`src/rtl/alu_issue_ctrl.sv`:
```
// alu_issue_ctrl: issues one parallel command to the bit-serial ALU, streams the immediate LSB-first and reassembles the result.
// Optional back-to-back issue without a bubble: define ALU_ISSUE_CHAIN_EN. OP_BITS defaults to `OP_BITS (common.vh) or 4.
`default_nettype none

`ifndef OP_BITS
`define OP_BITS 4
`endif

module alu_issue_ctrl #(
    parameter int LOG2_NR  = 3,
    parameter int REG_BITS = 8,
    parameter int NSHIFT   = 2,
    parameter int OP_BITS  = `OP_BITS
) (
    input  logic                  clk,
    input  logic                  reset,
    input  logic                  cmd_valid,
    output logic                  cmd_ready,
    input  logic [OP_BITS-1:0]    cmd_op,
    input  logic                  cmd_pair,
    input  logic [LOG2_NR-1:0]    cmd_reg1,
    input  logic [LOG2_NR-1:0]    cmd_reg2,
    input  logic                  cmd_ext2,
    input  logic [2*REG_BITS-1:0] cmd_imm,
    input  logic                  cmd_wb,
    input  logic                  cmd_flags,
    output logic                  res_valid,
    output logic [2*REG_BITS-1:0] res_data,
    output logic                  err_proto,
    output logic                  alu_op_valid,
    output logic [OP_BITS-1:0]    alu_operation,
    output logic                  alu_external_arg2,
    output logic                  alu_pair_op,
    output logic                  alu_pair_op2,
    output logic [LOG2_NR-1:0]    alu_reg1,
    output logic [LOG2_NR-1:0]    alu_reg2,
    output logic                  alu_update_reg1,
    output logic                  alu_update_carry_flags,
    output logic                  alu_update_other_flags,
    output logic [NSHIFT-1:0]     alu_data_in2,
    input  logic                  alu_op_done,
    input  logic [NSHIFT-1:0]     alu_data_out
);

    localparam int W          = 2 * REG_BITS;
    localparam int SINGLE_LEN = REG_BITS / NSHIFT;
    localparam int PAIR_LEN   = W / NSHIFT;
    localparam int CNT_W      = (PAIR_LEN > 1) ? $clog2(PAIR_LEN) : 1;

    typedef enum logic [0:0] {
        S_IDLE = 1'b0,
        S_RUN  = 1'b1
    } state_t;

    state_t state_q, state_d;

    logic [OP_BITS-1:0] op_q;
    logic               pair_q;
    logic [LOG2_NR-1:0] reg1_q;
    logic [LOG2_NR-1:0] reg2_q;
    logic               ext2_q;
    logic               wb_q;
    logic               flags_q;
    logic [W-1:0]       imm_sh_q;
    logic [W-1:0]       res_sh_q;
    logic [CNT_W-1:0]   cnt_q;
    logic               res_valid_q;
    logic [W-1:0]       res_data_q;
    logic               err_q;

    logic               w_last;
    logic               w_done_ok;
    logic               w_err;
    logic               w_accept;
    logic [W-1:0]       w_res_full;

    assign w_last   = (cnt_q == (pair_q ? CNT_W'(PAIR_LEN - 1) : CNT_W'(SINGLE_LEN - 1)));
    assign w_accept = cmd_valid && cmd_ready;

    always_ff @(posedge clk) begin
        if (reset) begin
            state_q <= S_IDLE;
        end else begin
            state_q <= state_d;
        end
    end

    always_comb begin
        state_d   = state_q;
        cmd_ready = 1'b0;
        w_done_ok = 1'b0;
        w_err     = 1'b0;
        case (state_q)
            S_IDLE: begin
                cmd_ready = !reset;
                if (cmd_valid && !reset) begin
                    state_d = S_RUN;
                end
            end
            S_RUN: begin
                w_done_ok = alu_op_done && w_last;
                // Early strobe or missing strobe on the last slice are both timing errors.
                w_err     = alu_op_done != w_last;
`ifdef ALU_ISSUE_CHAIN_EN
                cmd_ready = w_done_ok && !reset;
`endif
                if (w_done_ok || w_err) begin
                    state_d = (cmd_valid && cmd_ready) ? S_RUN : S_IDLE;
                end
            end
            default: state_d = S_IDLE;
        endcase
    end

    // Slices land in disjoint positions of a cleared register, so OR-ing in the new slice suffices.
    always_comb begin
        w_res_full = res_sh_q | ({{(W - NSHIFT){1'b0}}, alu_data_out} << (32'(cnt_q) * NSHIFT));
        if (!pair_q) begin
            w_res_full[W-1:REG_BITS] = '0;
        end
    end

    always_ff @(posedge clk) begin
        if (reset) begin
            op_q        <= '0;
            pair_q      <= 1'b0;
            reg1_q      <= '0;
            reg2_q      <= '0;
            ext2_q      <= 1'b0;
            wb_q        <= 1'b0;
            flags_q     <= 1'b0;
            imm_sh_q    <= '0;
            res_sh_q    <= '0;
            cnt_q       <= '0;
            res_valid_q <= 1'b0;
            res_data_q  <= '0;
            err_q       <= 1'b0;
        end else begin
            res_valid_q <= 1'b0;
            if (w_accept) begin
                op_q     <= cmd_op;
                pair_q   <= cmd_pair;
                reg1_q   <= cmd_reg1;
                reg2_q   <= cmd_reg2;
                ext2_q   <= cmd_ext2;
                wb_q     <= cmd_wb;
                flags_q  <= cmd_flags;
                imm_sh_q <= cmd_imm;
                res_sh_q <= '0;
                cnt_q    <= '0;
            end else if (state_q == S_RUN) begin
                imm_sh_q <= imm_sh_q >> NSHIFT;
                res_sh_q <= w_res_full;
                cnt_q    <= cnt_q + 1'b1;
            end
            if (w_done_ok) begin
                res_valid_q <= 1'b1;
                res_data_q  <= w_res_full;
            end
            if (w_err) begin
                err_q <= 1'b1;
            end
        end
    end

    assign res_valid              = res_valid_q;
    assign res_data               = res_data_q;
    assign err_proto              = err_q;
    assign alu_op_valid           = (state_q == S_RUN);
    assign alu_operation          = op_q;
    assign alu_external_arg2      = ext2_q;
    assign alu_pair_op            = pair_q;
    assign alu_pair_op2           = pair_q;
    assign alu_reg1               = reg1_q;
    assign alu_reg2               = reg2_q;
    assign alu_update_reg1        = wb_q;
    assign alu_update_carry_flags = flags_q;
    assign alu_update_other_flags = flags_q;
    assign alu_data_in2           = imm_sh_q[NSHIFT-1:0];

endmodule

`default_nettype wire

```
`config.mk`:
```
export PLATFORM = ihp-sg13g2
export DESIGN_NAME = alu_issue_ctrl
export DESIGN_NICKNAME = d
export VERILOG_FILES = /design/src/rtl/alu_issue_ctrl.sv
export SDC_FILE = /design/constraint.sdc
export NUM_CORES = 1
export LEC_CHECK = 0
export BUFFER_PORTS_ARGS = -buffer_cell sg13g2_buf_1
export CAP_MARGIN = 10
export CORE_MARGIN = 20
export CORE_UTILIZATION = 44
export DETAILED_ROUTE_END_ITERATION = 7
export GPL_ROUTABILITY_DRIVEN = 1
export PLACE_DENSITY = 0.68
export SLEW_MARGIN = 25
export SYNTH_ARGS = -nofsm -noshare
export SYNTH_HDL_FRONTEND = slang
export SYNTH_SLANG_ARGS = --single-unit
```
`constraint.sdc`:
```
create_clock -name clk -period 1.39 [get_ports clk]
set_input_delay 0.139 -clock clk [delete_from_list [all_inputs] [get_ports clk]]
set_output_delay 0.139 -clock clk [all_outputs]
set_load 0.02 [all_outputs]
```
==> impl_metrics.yaml, run 1 <==
synthesis:
  ys_seq_area_share_pct: 59.45
  netlist-cell-type-count: 25
  syn_area_mm2: 0.005605
  postSynthAreaPerCell_um2: 18.14
  syn_inst: 309
  synth_seq_cells: 68
  yosysWarningCount: 1
final_layout:
  seq_area_mm2: 0.003331
  final_net_count: 519
  utilization_pct: 59.05
  diodes: 0
  fin_area_mm2: 0.007270
  final_cell_mix: "93 x buf_1, 68 x dfrbpq_1, 68 x tiehi, 43 x a21oi_1, 41 x nand2_1"
  drive_gt1_share_pct: 5.477
  final_common_cell: "buf_1"
  layout.cells.non_filler: 493
  fillers: 684
  multi_input_area_mm2: 0.001952
  area_delta_synth_final_pct: 29.72
timing:
  timing.final.ws_setup_ns: 0.1337
  max_freq_mhz: 796.0
  tns_ns: 0
  period_minus_slack_ns: 1.256
  worst_slew_pin_slew_ns: 0.3721
  rsz0062_at_grt: "false"
  drv_fanout: 1
  setup_viol: 0
  maxSlewViolCount: 0
  skew_ns: 0.005280
  hold_ws_ns: 0.07821
  timing.final.crit_share_pct: 90.38
  finalHoldViolations: 0
  relSlewSlack_pct: 85.16
power:
  switching_share_pct: 16.49
  combPwrFrac_pct: 6.3
  pwr-share-clk_pct: 32.2
  p_leak_nw: 346.7
  power.total_mw: 4.476
  p_seq_share_pct: 61.5
  power.density_mw_per_mm2: 615.7
  ir_worst_vdd_mv: 8.117
  p_int_mw: 3.738
  p_sw_mw: 0.7381
clock_tree:
  clkSinkCount: 68
  cts_tree: "done"
  htreeDepth: 4
  cts-root-buf: "buf_4"
  clk_pin_slew_worst_paths_ns: 0.03
  cts_max_path_buffers: 2
  clk_latency_ns: 0.33
  cts_buffers: 17
die:
  rows: 29
  dieArea_mm2: 0.02337
  ioPinCount: 74
  die_w_um: 152.9
  core_area_mm2: 0.01231
  die_h_um: 152.9
  start_util_pct: 45.52
  well_tap_count: 0
global_routing:
  antenna_found_initial: 0
  gr-usage-all-layers_pct: 6.607
  grt_overflow: 0
  grt_max_degree: 17
  grt_first_pass_wirelength_mm: 17.30
  grt_pass1_vias: 2681
route:
  vias: 2524
  dr.first_iter.drc_count: 127
  postRouteAntennaNets: 0
  dr.pass1.iters: 4
  vias_per_cell: 5.120
  drc: 0
  post_drt_wl_per_cell_um: 21.63
  wirelength_mm: 10.67
placed_design:
  place_area_mm2: 0.006575
  gp_congestion: 0.5428
  dp_cells: 450
  dp_hpwl_mm: 8.104
  preCtsSetupSlack_ns: 0.1966
  portBuffers: 73
outcome:
  violations: "max-fanout violations"
  status: "finished, violations left"
setup_path:
  cp-end-kind: "primary output"
  start_kind: "register"
  critPathArrivalTime_ns: 1.12
  worstSetupPathType: "reg -> out"
  path_max_fanout: 7
  worstPathRequired_ns: 1.25
flow_run:
  drv_cap: 0
hold_path:
  hold_class: "in -> reg"
==> critical path: stages, from the launching register on <==
cell and delay, ns:
dfrbpq_1 0.24, buf_1 0.13, buf_2 0.13, buf_2 0.12, nor2_2 0.06, buf_2 0.11
==> flip-flops by register name, indices dropped and copies added (netlist names), 3 cells and up <==
signal	cells
alu_operation	4
alu_reg1	3
alu_reg2	3
cnt_q	3
imm_sh_q	16
res_data	16
res_sh_q	16
==> final timing paths <==
path	from	end	cells after the start	slack [ns]
hold reg to reg	res_sh_q[10]	res_sh_q[10]	2	0.28
hold / removal	cmd_imm[14]	imm_sh_q[14]	3	0.08
setup reg to reg	alu_pair_op	res_data[1]	6	0.18
setup / recovery	alu_op_valid	cmd_ready	5	0.13
==> power groups by stage <==
stage / Sequential (mW) / Combinational (mW) / Clock, mW
2_1_floorplan: 2.79 / 0.160 / 0
3_3_place_gp: 2.78 / 0.252 / 0
3_5_place_dp: 2.78 / 0.256 / 0
4_1_cts: 2.75 / 0.282 / 1.48
5_1_grt: 2.76 / 0.318 / 1.56
6_report: 2.75 / 0.284 / 1.44
==> final cells by class <==
type,instances,area share [%]
Clock inverter,12,0.8984
Inverter,16,1.198
Sequential cell,68,45.82
Tie cell,68,6.788
Multi-Input combinational cell,200,26.85
Clock buffer,17,5.391
Timing Repair Buffer,112,13.05
==> routing by layer <==
layer	GRT usage (%)	up-vias	routed length [µm]
Metal1	-	1381	-
Metal2	17.74	1096	5957
Metal3	9.629	47	4449
Metal4	0.05848	0	258
Metal5	0	-	0
==> what timing repair did <==
action,in CTS,in global routing
hold buffers,14,0
hold endpoints to repair,14,0
pin swaps,0,0
resized for setup,1,3
cloned,0,0
endpoints found under the setup margin,1,1
setup buffers,0,0
==> kinds of logic after synthesis <==
family / after synthesis / share of synthesized area, %
compound gates: 77 / 13.97
xor+xnor: 4 / 1.036
buf+inv: 40 / 5.666
flops: 68 / 59.45
mux: 16 / 5.180
other cells: 1 / 0.1295
simple gates: 103 / 14.57
==> cells in the mapped netlist <==
cell type,instances,area [µm²]
nor2_1,31,225.0
dfrbpq_1,68,3331
nor2b_1,5,45.36
and4_1,1,14.52
a22oi_1,22,238.7
a21o_1,8,101.6
and2_1,9,81.65
buf_8,1,23.59
buf_1,13,94.35
o21ai_1,1,9.072
nand2_1,41,297.6
mux2_1,16,290.3
buf_4,4,58.06
nand3_1,2,18.14
buf_2,6,54.43
nor2_2,1,10.89
tiehi,1,7.258
nand4_1,3,32.66
a21oi_2,3,43.55
nand2b_1,2,18.14
a21oi_1,43,390.1
or2_1,8,72.58
xnor2_1,2,29.03
inv_1,16,87.09
xor2_1,2,29.03
Power figures use the tool's default switching activity.
==> run 2: changes to the inputs <==
- CORE_ASPECT_RATIO: not set -> 0.9
- clock period: 1.39 -> 1.4 ns (I/O delays scaled with it)
==> run 2 against run 1 <==
The run still ends with max-fanout violations unresolved. Register-to-register slack gained 0.04 ns. Critical path depth decreased by 1. Cell count is 0.61% lower. First-iteration DRC count shrank 5.5%. Largest power group unchanged.
==> impl_metrics.yaml, run 2 (synthesized netlist as in run 1, its figures left out) <==
timing:
  max_freq_mhz: 794.6
  relSlewSlack_pct: 82.70
  setup_viol: 0
  period_minus_slack_ns: 1.258
  timing.final.crit_share_pct: 89.89
  finalHoldViolations: 0
  worst_slew_pin_slew_ns: 0.4338
  tns_ns: 0
  maxSlewViolCount: 0
  drv_fanout: 1
  skew_ns: 0.002362
  rsz0062_at_grt: "false"
setup_path:
  cp-end-kind: "primary output"
  crit_buf_inv: 3
  critPathArrivalTime_ns: 1.12
  slowest_delay_ns: 0.22
  reg2reg_slack_ns: 0.22
  path_max_fanout: 8
  cp_top_family: "buffers and inverters"
  worstSetupPathType: "reg -> out"
  reg2reg_depth: 6
  critPathSlowestCell: "dfrbpq_1"
  start_kind: "register"
  r2r-end: "res_data[10]"
  r2r_start: "cnt_q[2]"
  worstPathRequired_ns: 1.26
  crit_top_cell: "buf_1"
  crit_chain: "buf_1, buf_2, nor2_1, buf_1"
outcome:
  status: "finished, violations left"
  violations: "max-fanout violations"
placed_design:
  dp_hpwl_mm: 7.777
  gp_congestion: 0.5466
  portBuffers: 73
power:
  p_leak_nw: 336.4
  ir_worst_vdd_mv: 7.355
  power.density_mw_per_mm2: 612.1
route:
  wl_metal2_mm: 5.531
  wirelength_mm: 10.29
  metal3_length_mm: 4.663
  post_drt_wl_per_cell_um: 20.99
  vias: 2453
  dr.first_iter.drc_count: 120
  wl_metal4_um: 92
  dr.pass1.iters: 4
  drc: 0
  vias_per_cell: 5.006
  postRouteAntennaNets: 0
global_routing:
  grt_overflow: 0
  antenna_found_initial: 0
  grt_pass1_vias: 2639
  grt_max_degree: 17
  grt_first_pass_wirelength_mm: 16.68
  gr-usage-all-layers_pct: 6.297
final_layout:
  utilization_pct: 59.86
  final_net_count: 516
  seq_area_mm2: 0.003331
  drive_gt1_share_pct: 5.102
  fillers: 652
  final_common_cell: "buf_1"
  final_cell_mix: "91 x buf_1, 68 x dfrbpq_1, 68 x tiehi, 43 x a21oi_1, 41 x nand2_1"
  multi_input_area_mm2: 0.001949
  area_delta_synth_final_pct: 29.23
  diodes: 0
die:
  dieArea_mm2: 0.02338
  ioPinCount: 74
  start_util_pct: 46.32
  rows: 27
  die_w_um: 159.0
  die_h_um: 147.1
  core_area_mm2: 0.01210
  well_tap_count: 0
clock_tree:
  clk_latency_ns: 0.32
  cts_setup_buffers: 0
  clk_pin_slew_worst_paths_ns: 0.03
  cts-root-buf: "buf_4"
  cts_max_path_buffers: 2
  cts_buffers: 17
  cts_tree: "done"
  htreeDepth: 4
  clkSinkCount: 68
hold_path:
  hold_class: "in -> reg"
  min_path_cells: 3
  hold_start: "alu_op_done"
  whs_endpoint: "err_proto"
flow_run:
  drv_cap: 0
## run 2: layout make-up
cell class                 instances  share of cell area (%)
clock buffer                      17                   5.411
clock inverter                    12                  0.9018
inverter                          16                   1.202
multi-input combinational        200                   26.90
sequential                        68                   45.99
tie                               68                   6.814
timing repair buffer             109                   12.78
## run 2: what timing repair did
item / in CTS / in global routing
endpoints found under the hold margin: 14 / 0
hold buffers: 14 / 0
resized for setup: 0 / 1
setup endpoints to repair: 0 / 1
## run 2: power by group
group	internal (mW)	switching, mW
combinational	0.115	0.159
sequential	2.71	0.0233
clock	0.885	0.544
total	3.71	0.726
## run 2: worst reg2reg max path: stages, from the launching register on
cell      delay (ns)
dfrbpq_1        0.25
xnor2_1         0.15
nand4_1         0.13
buf_1           0.16
buf_1           0.19
a22oi_1         0.14
nor2_1          0.05
## run 2: layer usage
layer / track usage, % / share of wire (%)
Metal4: 0 / 0.89
Metal2: 15.86 / 54
Metal5: 0 / 0
Metal3: 10.06 / 45
## run 2: how the worst max path moves through the flow
stage,startpoint,endpoint,slack [ns],cells after the start
floorplan,alu_pair_op,res_data[5],0.39,6
global placement,cnt_q[2],res_data[10],0.26,6
detailed placement,cnt_q[2],res_data[11],0.21,6
CTS,alu_op_valid,cmd_ready,0.05,4
global route,alu_op_valid,cmd_ready,0.02,4
finish,alu_op_valid,cmd_ready,0.14,4
## run 2: per-stage QoR
| step | total power, mW | setup WS [ns] | hold WS (ns) | std cells | instance area (µm²) |
|---|---|---|---|---|---|
| 3_3_place_gp | 3.002 | 0.2621 | 0.2702 | 447 | 6555 |
| 6_report | 4.433 | 0.1415 | 0.06640 | 490 | 7243 |
| 5_1_grt | 4.589 | 0.02257 | 0.06474 | 490 | 7243 |
| 2_1_floorplan | 2.926 | 0.3853 | 0.2508 | 376 | 6091 |
| 4_1_cts | 4.469 | 0.05307 | 0.05895 | 490 | 7241 |
| 3_5_place_dp | 3.006 | 0.2103 | 0.2742 | 447 | 6555 |
==> run 3: changes to the inputs <==
- CORE_UTILIZATION: 44 -> 54
- HOLD_SLACK_MARGIN: not set -> 0.12
- PLACE_DENSITY: 0.68 -> 0.81
==> run 3 against run 2 <==
Worst hold slack improved by 0.13 ns. Global-route usage increased by 2.0 points. Clock power about the same. Die area decreased by 14%. Clock skew increased by 0.0020 ns. The flow still finishes with violations (max-fanout violations). Register-to-register slack got worse by 0.05 ns. Maximum frequency about the same. Largest power group unchanged. Combinational power increased by 15%. Final area increased by 4.0%. Sequential share of layout area decreased by 1.8 points.
==> impl_metrics.yaml, run 3 (synthesized netlist as in run 1, its figures left out) <==
flow_run:
  drv_cap: 0
clock_tree:
  cts_setup_buffers: 0
  cts-root-buf: "buf_4"
  clkSinkCount: 68
  clk_pin_slew_worst_paths_ns: 0.03
  clk_latency_ns: 0.33
  cts_max_path_buffers: 2
  htreeDepth: 4
  cts_tree: "done"
  cts_buffers: 17
  cts_resized: 0
  hold_buffers: 32
route:
  wl_metal4_um: 513
  post_drt_wl_per_cell_um: 22.67
  vias: 2626
  wl_metal2_mm: 6.450
  metal3_length_mm: 4.554
  wirelength_mm: 11.52
  dr.first_iter.drc_count: 153
  postRouteAntennaNets: 0
  vias_per_cell: 5.169
  drc: 0
  dr.pass1.iters: 4
  top_layer_used: "Metal4"
power:
  ir_worst_vdd_mv: 10.74
  p_leak_nw: 186.6
  power.density_mw_per_mm2: 595.4
die:
  die_w_um: 147.4
  die_h_um: 136.7
  core_area_mm2: 0.009711
  well_tap_count: 0
  ioPinCount: 74
  start_util_pct: 57.72
  dieArea_mm2: 0.02014
  rows: 24
setup_path:
  worstSetupPathType: "in -> out"
  cp-end-kind: "primary output"
  worstPathRequired_ns: 1.26
  cp_top_family: "buffers and inverters"
  path_max_fanout: 8
  critPathArrivalTime_ns: 1.12
  crit_buf_inv: 4
  slowest_delay_ns: 0.36
  crit_top_cell: "buf_1"
  start_kind: "input port"
  crit_chain: "dlygate4sd3_1, buf_1, buf_1, nor2_1, buf_1"
  critPathSlowestCell: "dlygate4sd3_1"
global_routing:
  grt_first_pass_wirelength_mm: 18.17
  grt_pass1_vias: 2765
  gr-usage-all-layers_pct: 8.250
  antenna_found_initial: 0
  grt_overflow: 0
  grt_max_degree: 17
timing:
  timing.final.ws_setup_ns: 0.1421
  period_minus_slack_ns: 1.258
  relSlewSlack_pct: 85.26
  maxSlewViolCount: 0
  worst_slew_pin_slew_ns: 0.3697
  rsz0062_at_grt: "false"
  skew_ns: 0.004347
  setup_viol: 0
  tns_ns: 0
  finalHoldViolations: 0
  timing.final.crit_share_pct: 89.85
  drv_fanout: 1
  max_freq_mhz: 795.0
placed_design:
  gp_congestion: 0.5486
  portBuffers: 73
  dp_hpwl_mm: 7.946
  preCtsSetupSlack_ns: 0.1998
final_layout:
  final_net_count: 534
  drive_gt1_share_pct: 4.331
  multi_input_area_mm2: 0.001949
  final_common_cell: "buf_1"
  area_delta_synth_final_pct: 34.38
  final_cell_mix: "94 x buf_1, 68 x dfrbpq_1, 68 x tiehi, 43 x a21oi_1, 41 x nand2_1"
  fillers: 394
  seq_area_mm2: 0.003331
  diodes: 0
outcome:
  status: "finished, violations left"
  violations: "max-fanout violations"
hold_path:
  hold_class: "in -> reg"
## run 3: cell count changes in the layout (fill, tap and decap cells not counted)
cell / delta
dlygate4sd3_1: +18
buf_1: +3
buf_2: -3
## run 3: where the power goes
group | switching, mW | internal [mW]
clock | 0.552 | 0.885
combinational | 0.174 | 0.141
sequential | 0.0253 | 2.71
total | 0.751 | 3.73
## run 3: layout make-up
type,instances,area share (%)
Clock buffer,17,5.204
Clock inverter,12,0.8673
Inverter,16,1.156
Multi-Input combinational cell,200,25.87
Sequential cell,68,44.23
Tie cell,68,6.553
Timing Repair Buffer,127,16.12
## run 3: stage by stage
| stage | power (mW) | instance area [µm²] | utilization, % | hold WS, ns | cells |
|---|---|---|---|---|---|
| 2_1_floorplan | 2.926 | 6091 | - | 0.2508 | 376 |
| 3_3_place_gp | 3.000 | 6552 | 67.47 | 0.2706 | 447 |
| 3_5_place_dp | 3.007 | 6552 | 67.47 | 0.2742 | 447 |
| 4_1_cts | 4.490 | 7532 | 77.56 | 0.1813 | 508 |
| 5_1_grt | 4.619 | 7532 | 77.56 | 0.1964 | 508 |
| 6_report | 4.485 | 7532 | 77.56 | 0.2006 | 508 |
## run 3: path summary, 6_finish.rpt
path	from	endpoint	slack, ns	cells past startpoint
min reg2reg	res_sh_q[10]	res_sh_q[10]	0.28	2
max reg2reg	cnt_q[2]	res_data[4]	0.17	5
min	alu_data_out[0]	res_data[10]	0.20	4
max	reset	cmd_ready	0.14	5
## run 3: metal layers
layer,vias to the layer above,GRT usage (%)
Metal1,1404,-
Metal2,1152,23.28
Metal3,70,11.45
Metal4,0,0
Metal5,-,0
## run 3: tightest hold or removal path, stage by stage
cell and delay, ns:
buf_1 0.11, a21o_1 0.13, a22oi_1 0.07, nor2_1 0.04
